`config.mk`:
```
export PLATFORM = asap7
export DESIGN_NAME = alu_operand_issue_flat
export DESIGN_NICKNAME = d
export VERILOG_FILES = /design/src/rtl/alu_operand_issue_if.sv /design/src/rtl/alu_operand_issue.sv /design/src/flat_wrapper.sv
export SDC_FILE = /design/constraint.sdc
export NUM_CORES = 1
export LEC_CHECK = 0
export BUFFER_PORTS_ARGS = -buffer_cell BUFx2_ASAP7_75t_R
export CORE_ASPECT_RATIO = 0.9
export CORE_MARGIN = 2
export CORE_UTILIZATION = 33
export CORNER = TC
export DETAILED_ROUTE_END_ITERATION = 16
export GPL_TIMING_DRIVEN = 0
export HOLD_SLACK_MARGIN = 15.0
export PLACE_DENSITY = 0.53
export SYNTH_ARGS = -nofsm -noshare
export SYNTH_HDL_FRONTEND = slang
export SYNTH_SLANG_ARGS = --single-unit
```
`constraint.sdc`:
```
# times in ps, capacitances in fF
create_clock -name clk -period 830 [get_ports clk]
set_clock_uncertainty 15 [all_clocks]
set_input_delay 124.5 -clock clk [delete_from_list [all_inputs] [get_ports clk]]
set_output_delay 124.5 -clock clk [all_outputs]
set_load 1 [all_outputs]
```
`src/rtl/alu_operand_issue_if.sv`:
```
// alu_operand_issue_if: decode-side and ALU-side handshake bundle for the operand issue stage
interface alu_operand_issue_if #(
  parameter int DATA_W = 32,
  parameter int IMM_W  = 16,
  parameter int DEST_W = 5,
  parameter int CNT_W  = 16
);
  logic              flush;
  logic              in_valid;
  logic              in_ready;
  logic [1:0]        in_class;
  logic [3:0]        in_funct;
  logic [DATA_W-1:0] in_rs_val;
  logic [DATA_W-1:0] in_rt_val;
  logic [IMM_W-1:0]  in_imm;
  logic [DEST_W-1:0] in_dest;
  logic              out_valid;
  logic              out_ready;
  logic [DATA_W-1:0] src1;
  logic [DATA_W-1:0] src2;
  logic [3:0]        aluOp;
  logic [DEST_W-1:0] out_dest;
  logic              illegal_pulse;
  logic [CNT_W-1:0]  issue_count;
  modport master (
    input  flush, in_valid, in_class, in_funct, in_rs_val, in_rt_val, in_imm, in_dest, out_ready,
    output in_ready, out_valid, src1, src2, aluOp, out_dest, illegal_pulse, issue_count
  );
  modport slave (
    output flush, in_valid, in_class, in_funct, in_rs_val, in_rt_val, in_imm, in_dest, out_ready,
    input  in_ready, out_valid, src1, src2, aluOp, out_dest, illegal_pulse, issue_count
  );
endinterface

```
`src/rtl/alu_operand_issue.sv`:
```
// alu_operand_issue: formats decoded fields into ALU operands behind a 2-entry skid buffer
module alu_operand_issue #(
  parameter int DATA_W = 32,
  parameter int IMM_W  = 16,
  parameter int DEST_W = 5,
  parameter int CNT_W  = 16
) (
  input logic clk,
  input logic rst,
  alu_operand_issue_if.master io
);
  typedef enum logic [1:0] {EMPTY, ONE, FULL} state_t;
  typedef struct packed {
    logic [DATA_W-1:0] s1;
    logic [DATA_W-1:0] s2;
    logic [3:0]        op;
    logic [DEST_W-1:0] dest;
  } entry_t;
  state_t            state, state_n;
  entry_t            main_q, skid_q, main_n, skid_n, fmt;
  logic              is_shift, bad, acc, iss, push, ill_q;
  logic [CNT_W-1:0]  cnt_q;
  logic [DATA_W-1:0] sh_rt, sh_imm, sext, zext;
  always_comb begin
    is_shift = io.in_funct >= 4'hd;
    sh_rt    = DATA_W'(io.in_rt_val[4:0]);
    sh_imm   = DATA_W'(io.in_imm[4:0]);
    sext     = {{(DATA_W-IMM_W){io.in_imm[IMM_W-1]}}, io.in_imm};
    zext     = DATA_W'(io.in_imm);
    bad      = io.in_class == 2'b11 || (io.in_class == 2'b10 && !is_shift);
    fmt.s1   = io.in_rs_val;
    fmt.op   = io.in_funct;
    fmt.dest = io.in_dest;
    fmt.s2   = io.in_funct == 4'hc ? '0 :
               is_shift ? (io.in_class == 2'b00 ? sh_rt : sh_imm) :
               io.in_class == 2'b00 ? io.in_rt_val :
               io.in_funct[3] ? zext : sext;
    acc      = io.in_valid & io.in_ready;
    iss      = io.out_valid & io.out_ready;
    push     = acc & !bad;
    state_n  = state;
    main_n   = main_q;
    skid_n   = skid_q;
    case (state)
      EMPTY: if (push) begin state_n = ONE; main_n = fmt; end
      ONE: begin
        if (push && iss) main_n = fmt;
        else if (push) begin state_n = FULL; skid_n = fmt; end
        else if (iss) state_n = EMPTY;
      end
      FULL: if (iss) begin state_n = ONE; main_n = skid_q; end
      default: state_n = EMPTY;
    endcase
    if (io.flush) state_n = EMPTY;
  end
  always_ff @(posedge clk) begin
    if (rst) begin
      state  <= EMPTY;
      main_q <= '0;
      skid_q <= '0;
      ill_q  <= 1'b0;
      cnt_q  <= '0;
    end else begin
      state  <= state_n;
      main_q <= main_n;
      skid_q <= skid_n;
      ill_q  <= acc & bad & !io.flush;
      cnt_q  <= cnt_q + CNT_W'(iss);
    end
  end
  // ready comes straight from the state register, never from out_ready
  assign io.in_ready      = state != FULL;
  assign io.out_valid     = state != EMPTY;
  assign io.src1          = main_q.s1;
  assign io.src2          = main_q.s2;
  assign io.aluOp         = main_q.op;
  assign io.out_dest      = main_q.dest;
  assign io.illegal_pulse = ill_q;
  assign io.issue_count   = cnt_q;
endmodule
```
`src/flat_wrapper.sv`:
```
// flat-port wrapper written by rule: the top's interface ports become plain ports
module alu_operand_issue_flat 
#(
  parameter int DATA_W = 32,
  parameter int IMM_W  = 16,
  parameter int DEST_W = 5,
  parameter int CNT_W  = 16
)
  (clk, rst, io_flush, io_in_valid, io_in_class, io_in_funct, io_in_rs_val, io_in_rt_val, io_in_imm, io_in_dest, io_out_ready, io_in_ready, io_out_valid, io_src1, io_src2, io_aluOp, io_out_dest, io_illegal_pulse, io_issue_count);
  alu_operand_issue_if #(.DATA_W(DATA_W), .IMM_W(IMM_W), .DEST_W(DEST_W), .CNT_W(CNT_W)) io_i ();
  input logic clk;
  input logic rst;
  input wire logic [$bits(io_i.flush)-1:0] io_flush;
  input wire logic [$bits(io_i.in_valid)-1:0] io_in_valid;
  input wire logic [$bits(io_i.in_class)-1:0] io_in_class;
  input wire logic [$bits(io_i.in_funct)-1:0] io_in_funct;
  input wire logic [$bits(io_i.in_rs_val)-1:0] io_in_rs_val;
  input wire logic [$bits(io_i.in_rt_val)-1:0] io_in_rt_val;
  input wire logic [$bits(io_i.in_imm)-1:0] io_in_imm;
  input wire logic [$bits(io_i.in_dest)-1:0] io_in_dest;
  input wire logic [$bits(io_i.out_ready)-1:0] io_out_ready;
  output wire logic [$bits(io_i.in_ready)-1:0] io_in_ready;
  output wire logic [$bits(io_i.out_valid)-1:0] io_out_valid;
  output wire logic [$bits(io_i.src1)-1:0] io_src1;
  output wire logic [$bits(io_i.src2)-1:0] io_src2;
  output wire logic [$bits(io_i.aluOp)-1:0] io_aluOp;
  output wire logic [$bits(io_i.out_dest)-1:0] io_out_dest;
  output wire logic [$bits(io_i.illegal_pulse)-1:0] io_illegal_pulse;
  output wire logic [$bits(io_i.issue_count)-1:0] io_issue_count;
  assign io_i.flush = io_flush;
  assign io_i.in_valid = io_in_valid;
  assign io_i.in_class = io_in_class;
  assign io_i.in_funct = io_in_funct;
  assign io_i.in_rs_val = io_in_rs_val;
  assign io_i.in_rt_val = io_in_rt_val;
  assign io_i.in_imm = io_in_imm;
  assign io_i.in_dest = io_in_dest;
  assign io_i.out_ready = io_out_ready;
  assign io_in_ready = io_i.in_ready;
  assign io_out_valid = io_i.out_valid;
  assign io_src1 = io_i.src1;
  assign io_src2 = io_i.src2;
  assign io_aluOp = io_i.aluOp;
  assign io_out_dest = io_i.out_dest;
  assign io_illegal_pulse = io_i.illegal_pulse;
  assign io_issue_count = io_i.issue_count;
  alu_operand_issue #(.DATA_W(DATA_W), .IMM_W(IMM_W), .DEST_W(DEST_W), .CNT_W(CNT_W)) u_core (.clk(clk), .rst(rst), .io(io_i));
endmodule
```
==> impl_results.rst, run 1 <==
.. list-table::
   :header-rows: 1

   * - Metric
     - Value
   * - Cell-by-cell listing of the critical path
     - BUFx6f -> INVx2 -> AND2x4 -> INVx1 -> BUFx2 -> BUFx2
   * - Area of the mapped netlist
     - 117 µm²
   * - Gate count of the mapped netlist
     - 927
   * - Worst-path fanout max
     - 10
   * - Count of cell types in the netlist
     - 28
   * - Data arrival time of the critical path
     - 310 ps
   * - Effective utilization at floorplan
     - 33.7%
   * - Post-detailed-route count of antenna-violating nets
     - 0
   * - Slowest stage cell, crit path
     - DFFHQNx1
   * - Maximum number of pins on one net before global-route repair
     - 17
   * - Final std cell area, no fill
     - 141 µm²
   * - Die Span X
     - 23.8 µm
   * - Clock Path Buffers
     - 2
   * - Post-CTS setup-driven buffer insertion count
     - 0
   * - CTS tree
     - done
   * - Non-filler cells in the finished layout
     - 1,273
   * - Worst-case reg-to-reg path depth
     - 8
   * - Top-level I/O count
     - 188
   * - Total setup violations reported at the end of the flow
     - 0
   * - Fin. Hold Viols
     - 0
   * - Drt pass-1 iters
     - 4
   * - Final TNS setup
     - 0 ps
   * - Area of the die
     - 521 µm²
   * - Core area
     - 347 µm²
   * - Power density of the placed cells
     - 4090 nW/µm²
   * - Worst path max stage delay
     - 53 ps
   * - Top cell by count, worst path
     - BUFx2
   * - Row Count
     - 65
   * - Routability Congestion
     - 0.547
   * - Max-Slew Margin vs Limit
     - 79.5%
   * - H-tree Lvls
     - 4
   * - Clock sink total
     - 165
   * - Number of buffers created by CTS
     - 17
   * - Net count of the mapped netlist
     - 1,023
   * - Final Max Slew Viols
     - 0
   * - Slew at the pin closest to its max-slew limit
     - 65.7 ps
   * - Worst endpoint required time
     - 691 ps
   * - Reported max-cap violation count
     - 0
   * - # DRC
     - 0
   * - First-pass GRT wire length
     - 4700 µm
   * - Type of the worst setup path
     - register to primary output
   * - Wire length on M3
     - 1300 µm
   * - Shortest clock period the worst path allows after layout
     - 450 ps
   * - Gates resized, CTS repair
     - 0
   * - WL M4
     - 306 µm
   * - Total length of routed wires
     - 3190 µm
   * - Number of port buffers
     - 184
   * - Seq/Total Area, Yosys
     - 41.1%
   * - Vias after detailed routing
     - 8,659
   * - Mean instance size in the synthesized netlist
     - 0.126 µm²
   * - Post-placement cell area
     - 134 µm²
   * - Unrepaired setup endpoints after global routing
     - false
   * - Root Driver
     - BUFx4
   * - Drt first-iter violations
     - 101
   * - Die Span Y
     - 21.9 µm
   * - Final Cycle Share
     - 54.2%
   * - Clock-pin slew reported for the worst setup and hold paths after clock tree synthesis
     - 17 ps
   * - Number of global-route vias before repair
     - 8,120
   * - Area growth from synthesis to layout
     - 20.5%
   * - Antenna fix cells
     - 0
   * - Routed length on M2
     - 1400 µm
   * - Clock latency at the later pin of the worst-skew pair
     - 87 ps
   * - Peak VDD IR
     - 1770 µV
   * - Global-route total usage across every layer
     - 7.27%
   * - Achievable Freq
     - 2220 MHz
   * - Cells after DPL
     - 1,241
   * - Post-detailed-route wirelength per cell
     - 2.50 µm
   * - Leakage power summed over all cells
     - 145 nW
   * - Overflow after GRT
     - 0
   * - Vias per Instance
     - 6.80
   * - Post-synthesis register bit count
     - 165
   * - Worst hold path type
     - input pin to register
   * - CP Capture Type
     - primary output
   * - CTS hold repair buffers
     - 0
   * - CP Launch Type
     - register
   * - Worst hold path cell count
     - 2
   * - Synth warn
     - 1
   * - Post-DP HPWL
     - 2390 µm
   * - Proportion of layout cells with a drive suffix above 1
     - 50.3%
   * - Status
     - finished clean
   * - Number of nets at the end of the flow
     - 1,226
flip-flops by register name, indices dropped and copies added, names as in the netlist:
| signal | cells |
|---|---|
| u_core.skid_q | 73 |
| u_core.io.src1 | 32 |
| u_core.io.src2 | 32 |
| u_core.io.issue_count | 16 |
| u_core.io.out_dest | 5 |
| u_core.io.aluOp | 4 |
| u_core.state | 2 |
| u_core.io.illegal_pulse | 1 |
worst max-delay path, delay by kind of cell, from the launching register on:
family,cells,cell delay (ps)
and+or+nand+nor,1,29
DFF,1,53
buffers and inverters,5,134
worst paths after layout:
kind / from / to / slack (ps)
setup / recovery: u_core.state[1]$_SDFFE_PP0P_ / io_in_ready / 380
hold / removal: io_in_valid / u_core.io.illegal_pulse$_SDFF_PP0_ / 46
setup reg to reg: u_core.state[1]$_SDFFE_PP0P_ / u_core.io.src2[26]$_SDFFE_PP0P_ / 512
hold reg to reg: u_core.io.issue_count[10]$_SDFF_PP0_ / u_core.io.issue_count[10]$_SDFF_PP0_ / 49
cells by family after synthesis:
group	share of synthesized area, %
simple gates	23.0
compound gates	25.1
buf+inv	9.69
flops	41.1
xor+xnor	1.12
metal layers:
layer  global-route usage, %  part of all wire (%)
M6                         0                     0
M4                      3.78                   9.6
M2                      16.9                    44
M3                      12.5                    41
M7                         0                     0
M5                      2.68                   5.3
where the power goes:
group	total (W)	internal (W)	switching, W
sequential	0.000249	0.000246	0.00000313
combinational	0.0000672	0.0000358	0.0000313
clock	0.000260	0.000164	0.0000955
total	0.000576	0.000446	0.000130
metrics by stage:
step | power [W] | util, % | hold WS [ps] | worst slack [ps]
6_report | 0.000576 | 40.6 | 46.0 | 380
5_1_grt | 0.000590 | 40.6 | 39.7 | 361
4_1_cts | 0.000581 | 40.6 | 42.4 | 375
3_5_place_dp | 0.000325 | 38.7 | 47.9 | 426
3_3_place_gp | 0.000325 | 38.7 | 47.8 | 426
2_1_floorplan | 0.000302 | - | 45.0 | 471
cell type report:
| type | count | area (µm²) |
|---|---|---|
| flip-flops and latches | 165 | 48.1 |
| repair buffers | 184 | 13.4 |
| clock buffers | 27 | 6.31 |
| fillers | 1885 | 206 |
| clock inverters | 5 | 0.408 |
| multi-input cells | 585 | 57.5 |
| well taps | 130 | 3.79 |
| inverters | 99 | 4.36 |
| plain buffers | 78 | 6.97 |
layout by cell type, fill, tap and decap left out, types with 6 or more instances in the layout:
cell type and count:
OA21x2 74, XNOR2x2 6, AND3x1 43, OR2x2 7
OA211x2 129, DFFHQNx1 165, NAND2x1 115, INVx1 97
OR3x1 25, AO21x1 49, BUFx3 17, AND2x2 48
BUFx10 19, AO21x2 11, BUFx6f 9, BUFx2 236
NOR2x1 52
synthesized netlist by cell type:
| cell | count | area, µm² |
|---|---|---|
| NAND2x2 | 1 | 0.146 |
| BUFx12f | 2 | 0.525 |
| INVx1 | 97 | 4.24 |
| AOI211x1 | 1 | 0.175 |
| OR4x1 | 5 | 0.510 |
| AND4x1 | 2 | 0.204 |
| OR5x1 | 2 | 0.233 |
| OR3x1 | 25 | 2.19 |
| AO21x2 | 11 | 1.12 |
| AND2x2 | 48 | 4.20 |
| BUFx3 | 17 | 1.49 |
| OA211x2 | 129 | 15.0 |
| XNOR2x2 | 6 | 0.962 |
| AND3x2 | 1 | 0.102 |
| AOI21x1 | 5 | 0.583 |
| INVx2 | 2 | 0.117 |
| XNOR2x1 | 2 | 0.350 |
| OR2x2 | 7 | 0.612 |
| DFFHQNx1 | 165 | 48.1 |
| OA21x2 | 74 | 7.55 |
| NAND2x1 | 115 | 10.1 |
| BUFx6f | 9 | 1.31 |
| BUFx2 | 50 | 3.65 |
| AO21x1 | 49 | 4.29 |
| OAI21x1 | 5 | 0.583 |
| AND3x1 | 43 | 3.76 |
| AND2x4 | 2 | 0.292 |
| NOR2x1 | 52 | 4.55 |
(Power assumes the default switching activity.)
==> run 2, diff against run 1 <==
- clock period: 830 -> 460 ps (I/O delays scaled with it)
==> run 2 against run 1 <==
Against the previous run:
- critical path depth unchanged
- sequential share of layout area decreased by 1.6 points
- utilization increased by 2.1 points
- die area unchanged
- clock-buffer cell count unchanged
- non-clock buffer count increased by 98
- largest cell class unchanged
- design area increased by 5.1%
- final cell count increased by 7.7%
- register-to-register slack got worse by 370 ps
- flip-flop and latch count unchanged
- largest power group unchanged
- power increased by 83%
- sequential power increased by 80%
==> impl_results.rst, run 2 (same netlist as run 1, synthesis figures left out) <==
.. list-table::
   :header-rows: 1

   * - Metric
     - Value
   * - WL M4
     - 292 µm
   * - Effective utilization at floorplan
     - 33.7%
   * - Register bank with the most flops
     - u_core.skid_q
   * - Number of buffers created by CTS
     - 17
   * - Post-DP HPWL
     - 2390 µm
   * - Antenna fix cells
     - 0
   * - First-pass GRT wire length
     - 4830 µm
   * - Global-route total usage across every layer
     - 7.40%
   * - Clock-pin slew reported for the worst setup and hold paths after clock tree synthesis
     - 18 ps
   * - Overflow after GRT
     - 0
   * - Leakage power summed over all cells
     - 151 nW
   * - Worst hold path type
     - input pin to register
   * - Layout fillers
     - 1,921
   * - Leading cell types in the layout, fill and taps excluded
     - BUFx2, DFFHQNx1, OA211x2
   * - Routability Congestion
     - 0.547
   * - Vias after detailed routing
     - 9,061
   * - Worst endpoint required time
     - 376 ps
   * - Status
     - finished clean
   * - Fin. Hold Viols
     - 0
   * - Slowest stage cell, crit path
     - DFFHQNx1
   * - Clock Path Buffers
     - 2
   * - CP Capture Type
     - primary output
   * - Area used by multi-input combinational logic
     - 57.5 µm²
   * - Worst path max stage delay
     - 53 ps
   * - Die Span X
     - 23.8 µm
   * - Highest signal layer in the routed design
     - M5
   * - Row Count
     - 65
   * - Post-detailed-route count of antenna-violating nets
     - 0
   * - Area growth from synthesis to layout
     - 26.6%
   * - Area of the die
     - 521 µm²
   * - Achievable Freq
     - 2540 MHz
   * - Die Span Y
     - 21.9 µm
   * - Number of nets at the end of the flow
     - 1,324
   * - Setup slack of the critical path after layout
     - 66.6 ps
   * - Peak VDD IR
     - 3200 µV
   * - Unrepaired setup endpoints after global routing
     - false
   * - Final Cycle Share
     - 85.5%
   * - Number of port buffers
     - 184
   * - Routed length on M2
     - 1420 µm
   * - Top cell by count, worst path
     - BUFx2
   * - Data arrival time of the critical path
     - 309 ps
   * - CP Launch Type
     - register
   * - Post-detailed-route wirelength per cell
     - 2.36 µm
   * - Slew at the pin closest to its max-slew limit
     - 68.0 ps
   * - Drt pass-1 iters
     - 4
   * - Final Max Slew Viols
     - 0
   * - Final TNS setup
     - 0 ps
   * - Top-level I/O count
     - 188
   * - CTS tree
     - done
   * - Max reg flops
     - 73
   * - Shortest clock period the worst path allows after layout
     - 393 ps
   * - Worst R2R Setup Slack
     - 141 ps
   * - Root Driver
     - BUFx4
   * - Type of the worst setup path
     - register to primary output
   * - Drt first-iter violations
     - 103
   * - Cell-by-cell listing of the critical path
     - BUFx6f -> INVx2 -> AND2x4 -> INVx1 -> BUFx2 -> BUFx2
   * - Number of global-route vias before repair
     - 8,596
   * - Worst-path fanout max
     - 10
   * - Core area
     - 347 µm²
   * - H-tree Lvls
     - 4
   * - Reported max-cap violation count
     - 0
   * - Vias per Instance
     - 6.61
   * - Max-Slew Margin vs Limit
     - 78.8%
   * - Proportion of layout cells with a drive suffix above 1
     - 54.2%
   * - Total length of routed wires
     - 3230 µm
   * - Most common cell after layout, fill and taps aside
     - BUFx2
   * - Clock latency at the later pin of the worst-skew pair
     - 88 ps
   * - Wire length on M3
     - 1400 µm
   * - Worst setup timing slack at the placement stage
     - 112 ps
   * - Total setup violations reported at the end of the flow
     - 0
   * - Maximum number of pins on one net before global-route repair
     - 17
   * - # DRC
     - 0
   * - Final Core Density
     - 42.7%
   * - Clock sink total
     - 165
   * - Power density of the placed cells
     - 7120 nW/µm²
   * - Combined flip-flop and latch cell area
     - 48.1 µm²
## run 2: worst paths after layout
kind	start	endpoint	cells after the start
max	u_core.state[1]$_SDFFE_PP0P_	io_in_ready	6
min	io_in_rt_val[30]	u_core.skid_q[39]$_SDFFE_PP0P_	3
max reg2reg	u_core.state[1]$_SDFFE_PP0P_	u_core.io.src2[26]$_SDFFE_PP0P_	8
min reg2reg	u_core.io.issue_count[10]$_SDFF_PP0_	u_core.io.issue_count[10]$_SDFF_PP0_	1
## run 2: where the power goes
part           internal, W  switching [W]
logic            0.0000751      0.0000608
clock network     0.000296       0.000172
registers         0.000443     0.00000565
## run 2: through the flow
step / total power, W / hold WS (ps) / cell area (µm²) / std cells
after floorplan: 0.000545 / 45.0 / 117 / 927
after global placement: 0.000587 / 47.8 / 134 / 1241
after detailed placement: 0.000587 / 47.9 / 134 / 1241
after CTS: 0.00106 / 15.1 / 147 / 1357
after global routing: 0.00108 / 15.1 / 148 / 1371
final: 0.00105 / 21.4 / 148 / 1371
## run 2: layer usage
metal	global-route usage [%]	vias up
M1	-	3707
M2	17.1	4832
M3	13.3	410
M4	3.58	112
M5	2.44	0
M6	0	0
M7	0	-
## run 2: layout make-up
cell class / count / share of cell area [%]
multi-input cells: 585 / 38.9
repair buffers: 282 / 13.9
well taps: 130 / 2.56
flip-flops and latches: 165 / 32.5
inverters: 99 / 2.94
clock buffers: 27 / 4.26
plain buffers: 78 / 4.71
clock inverters: 5 / 0.276
## run 2: worst max-delay path, delay by kind of cell (launching register included)
family / cells / cell delay (ps)
flops: 1 / 53
simple gates: 1 / 29
buf+inv: 5 / 134
## run 2: repair_timing
item                      CTS  global route
hold buffers               84            14
hold endpoints to repair   49            14
setup buffers               0             0
resized for setup           0             0
==> run 3, diff against run 2 <==
==> constraint.sdc (replaced) <==
# times in ps, capacitances in fF
create_clock -name clk -period 460 [get_ports clk]
set_clock_uncertainty 15 [all_clocks]
set_input_delay 0 -clock clk [delete_from_list [all_inputs] [get_ports clk]]
set_output_delay 0 -clock clk [all_outputs]
set_load 1 [all_outputs]
==> run 3 against run 2 <==
Against the previous run:
- setup slack better by 69 ps
- clock power about the same
- first-iteration DRC count increased by 18%
- combinational power grew 29%
- highest routed layer unchanged
- wire length grew 6.9%
- critical path depth unchanged
- sequential power about the same
- final cell count is 25% higher
- non-clock buffer count is 344 higher
- flip-flop and latch count is the same
- utilization up 7.2 points
==> impl_results.rst, run 3 (same netlist as run 1, synthesis figures left out) <==
.. list-table::
   :header-rows: 1

   * - Metric
     - Value
   * - Number of nets at the end of the flow
     - 1,668
   * - Non-filler cells in the finished layout
     - 1,715
   * - Data arrival time of the critical path
     - 309 ps
   * - Final TNS setup
     - 0 ps
   * - CTS hold repair buffers
     - 255
   * - Overflow after GRT
     - 0
   * - Status
     - finished clean
   * - Gates resized, CTS repair
     - 0
   * - Clock Path Buffers
     - 2
   * - Core area
     - 347 µm²
   * - Post-detailed-route count of antenna-violating nets
     - 0
   * - Shortest clock period the worst path allows after layout
     - 324 ps
   * - Number of buffers created by CTS
     - 17
   * - Max-Slew Margin vs Limit
     - 78.5%
   * - Proportion of power drawn by the clock network
     - 42.9%
   * - Total setup violations reported at the end of the flow
     - 0
   * - Type of the worst setup path
     - register to primary output
   * - Achievable Freq
     - 3080 MHz
   * - Cell-by-cell listing of the critical path
     - BUFx6f -> INVx2 -> AND2x4 -> INVx1 -> BUFx2 -> BUFx2
   * - Clock latency at the later pin of the worst-skew pair
     - 87 ps
   * - Final Max Slew Viols
     - 0
   * - Effective utilization at floorplan
     - 33.7%
   * - Area of the die
     - 521 µm²
   * - Clock-pin slew reported for the worst setup and hold paths after clock tree synthesis
     - 18 ps
   * - Routed length on M2
     - 1460 µm
   * - Post-CTS setup-driven buffer insertion count
     - 0
   * - Cells after DPL
     - 1,241
   * - Clock sink total
     - 165
   * - CP Capture Type
     - primary output
   * - Peak VDD IR
     - 3240 µV
   * - Area growth from synthesis to layout
     - 48.0%
   * - Drt first-iter violations
     - 122
   * - Fraction of power consumed by sequential logic
     - 41.0%
   * - Combined flip-flop and latch cell area
     - 48.1 µm²
   * - First-pass GRT wire length
     - 5060 µm
   * - Layout fillers
     - 2,023
   * - Power density of the placed cells
     - 6330 nW/µm²
   * - Final Cycle Share
     - 70.5%
   * - CTS tree
     - done
   * - Post-DP HPWL
     - 2390 µm
   * - Share of total power in combinational logic
     - 16.1%
   * - Fin. Hold Viols
     - 0
   * - Internal power component
     - 0.000845 W
   * - H-tree Lvls
     - 4
   * - Vias per Instance
     - 6.15
   * - Total length of routed wires
     - 3450 µm
   * - Maximum number of pins on one net before global-route repair
     - 17
   * - Switch share
     - 22.8%
   * - Total power
     - 0.00110 W
   * - Register bank with the most flops
     - u_core.skid_q
   * - Leakage power summed over all cells
     - 181 nW
   * - Root Driver
     - BUFx4
   * - Routability Congestion
     - 0.547
   * - Worst-path fanout max
     - 10
   * - Die Span Y
     - 21.9 µm
   * - Reported max-cap violation count
     - 0
   * - Wire length on M3
     - 1550 µm
   * - Global-route total usage across every layer
     - 7.65%
   * - Area used by multi-input combinational logic
     - 57.5 µm²
   * - Number of global-route vias before repair
     - 9,364
   * - Slew at the pin closest to its max-slew limit
     - 68.7 ps
   * - Number of port buffers
     - 184
   * - Net Switching
     - 0.000250 W
   * - # DRC
     - 0
   * - Vias after detailed routing
     - 10,539
   * - Worst path max stage delay
     - 53 ps
   * - Proportion of layout cells with a drive suffix above 1
     - 64.2%
   * - Worst hold path type
     - input pin to register
   * - Most common cell after layout, fill and taps aside
     - BUFx2
   * - Antenna fix cells
     - 0
   * - Unrepaired setup endpoints after global routing
     - false
   * - Post-detailed-route wirelength per cell
     - 2.01 µm
   * - Leading cell types in the layout, fill and taps excluded
     - BUFx2, DFFHQNx1, OA211x2
   * - WL M4
     - 319 µm
   * - Top cell by count, worst path
     - BUFx2
   * - Max reg flops
     - 73
   * - Slowest stage cell, crit path
     - DFFHQNx1
   * - Row Count
     - 65
   * - Worst endpoint required time
     - 445 ps
   * - Top-level I/O count
     - 188
   * - CP Launch Type
     - register
   * - Drt pass-1 iters
     - 4
   * - Die Span X
     - 23.8 µm
[run 3: cell types whose count changed in the layout (fill, tap and decap cells not counted), sizes merged]
cell / delta
BUF: +344
[run 3: path summary, 6_finish.rpt]
| kind | startpoint | endpoint | slack (ps) | cells past startpoint |
|---|---|---|---|---|
| worst max-delay path | u_core.state[1]$_SDFFE_PP0P_ | io_in_ready | 136 | 6 |
| worst min-delay path | io_in_rt_val[31] | u_core.io.src2[31]$_SDFFE_PP0P_ | 19 | 7 |
| worst max register to register | u_core.state[0]$_SDFFE_PP0P_ | u_core.io.src2[27]$_SDFFE_PP0P_ | 141 | 8 |
| worst min register to register | u_core.io.issue_count[10]$_SDFF_PP0_ | u_core.io.issue_count[10]$_SDFF_PP0_ | 49 | 1 |
[run 3: power by group through the flow]
| stage | registers (W) | clock network (W) | logic, W |
|---|---|---|---|
| global route | 0.000449 | 0.000488 | 0.000187 |
| CTS | 0.000449 | 0.000475 | 0.000155 |
| detailed placement | 0.000464 | 0 | 0.000123 |
| finish | 0.000449 | 0.000470 | 0.000176 |
| global placement | 0.000464 | 0 | 0.000123 |
| floorplan | 0.000463 | 0 | 0.0000819 |
[run 3: metal layers]
layer | vias up | global-route usage [%] | part of all wire, %
M7 | - | 0 | 0
M6 | 0 | 0 | 0
M5 | 0 | 1.92 | 3.6
M2 | 5572 | 17.7 | 42
M1 | 4396 | - | -
M4 | 116 | 3.52 | 9.2
M3 | 455 | 14.3 | 45
[run 3: final cells by class]
type	instances	share of cell area [%]
plain buffers	78	4.03
clock buffers	27	3.65
clock inverters	5	0.236
inverters	99	2.52
multi-input cells	585	33.2
flip-flops and latches	165	27.8
well taps	130	2.19
repair buffers	626	26.4
[run 3: worst max-delay path: cells and delay by family (launching register included)]
kind          cells  cell delay, ps
flops             1              53
buf+inv           5             135
simple gates      1              29
[run 3: metrics by stage]
| step | setup slack [ps] | util, % | cell area [µm²] | hold WS [ps] |
|---|---|---|---|---|
| after floorplan | 177 | - | 117 | -12.9 |
| after global placement | 141 | 38.7 | 134 | 13.8 |
| after detailed placement | 140 | 38.7 | 134 | 13.7 |
| after CTS | 129 | 46.0 | 159 | -51.2 |
| after global routing | 116 | 49.9 | 173 | 15.3 |
| final | 136 | 49.9 | 173 | 18.7 |
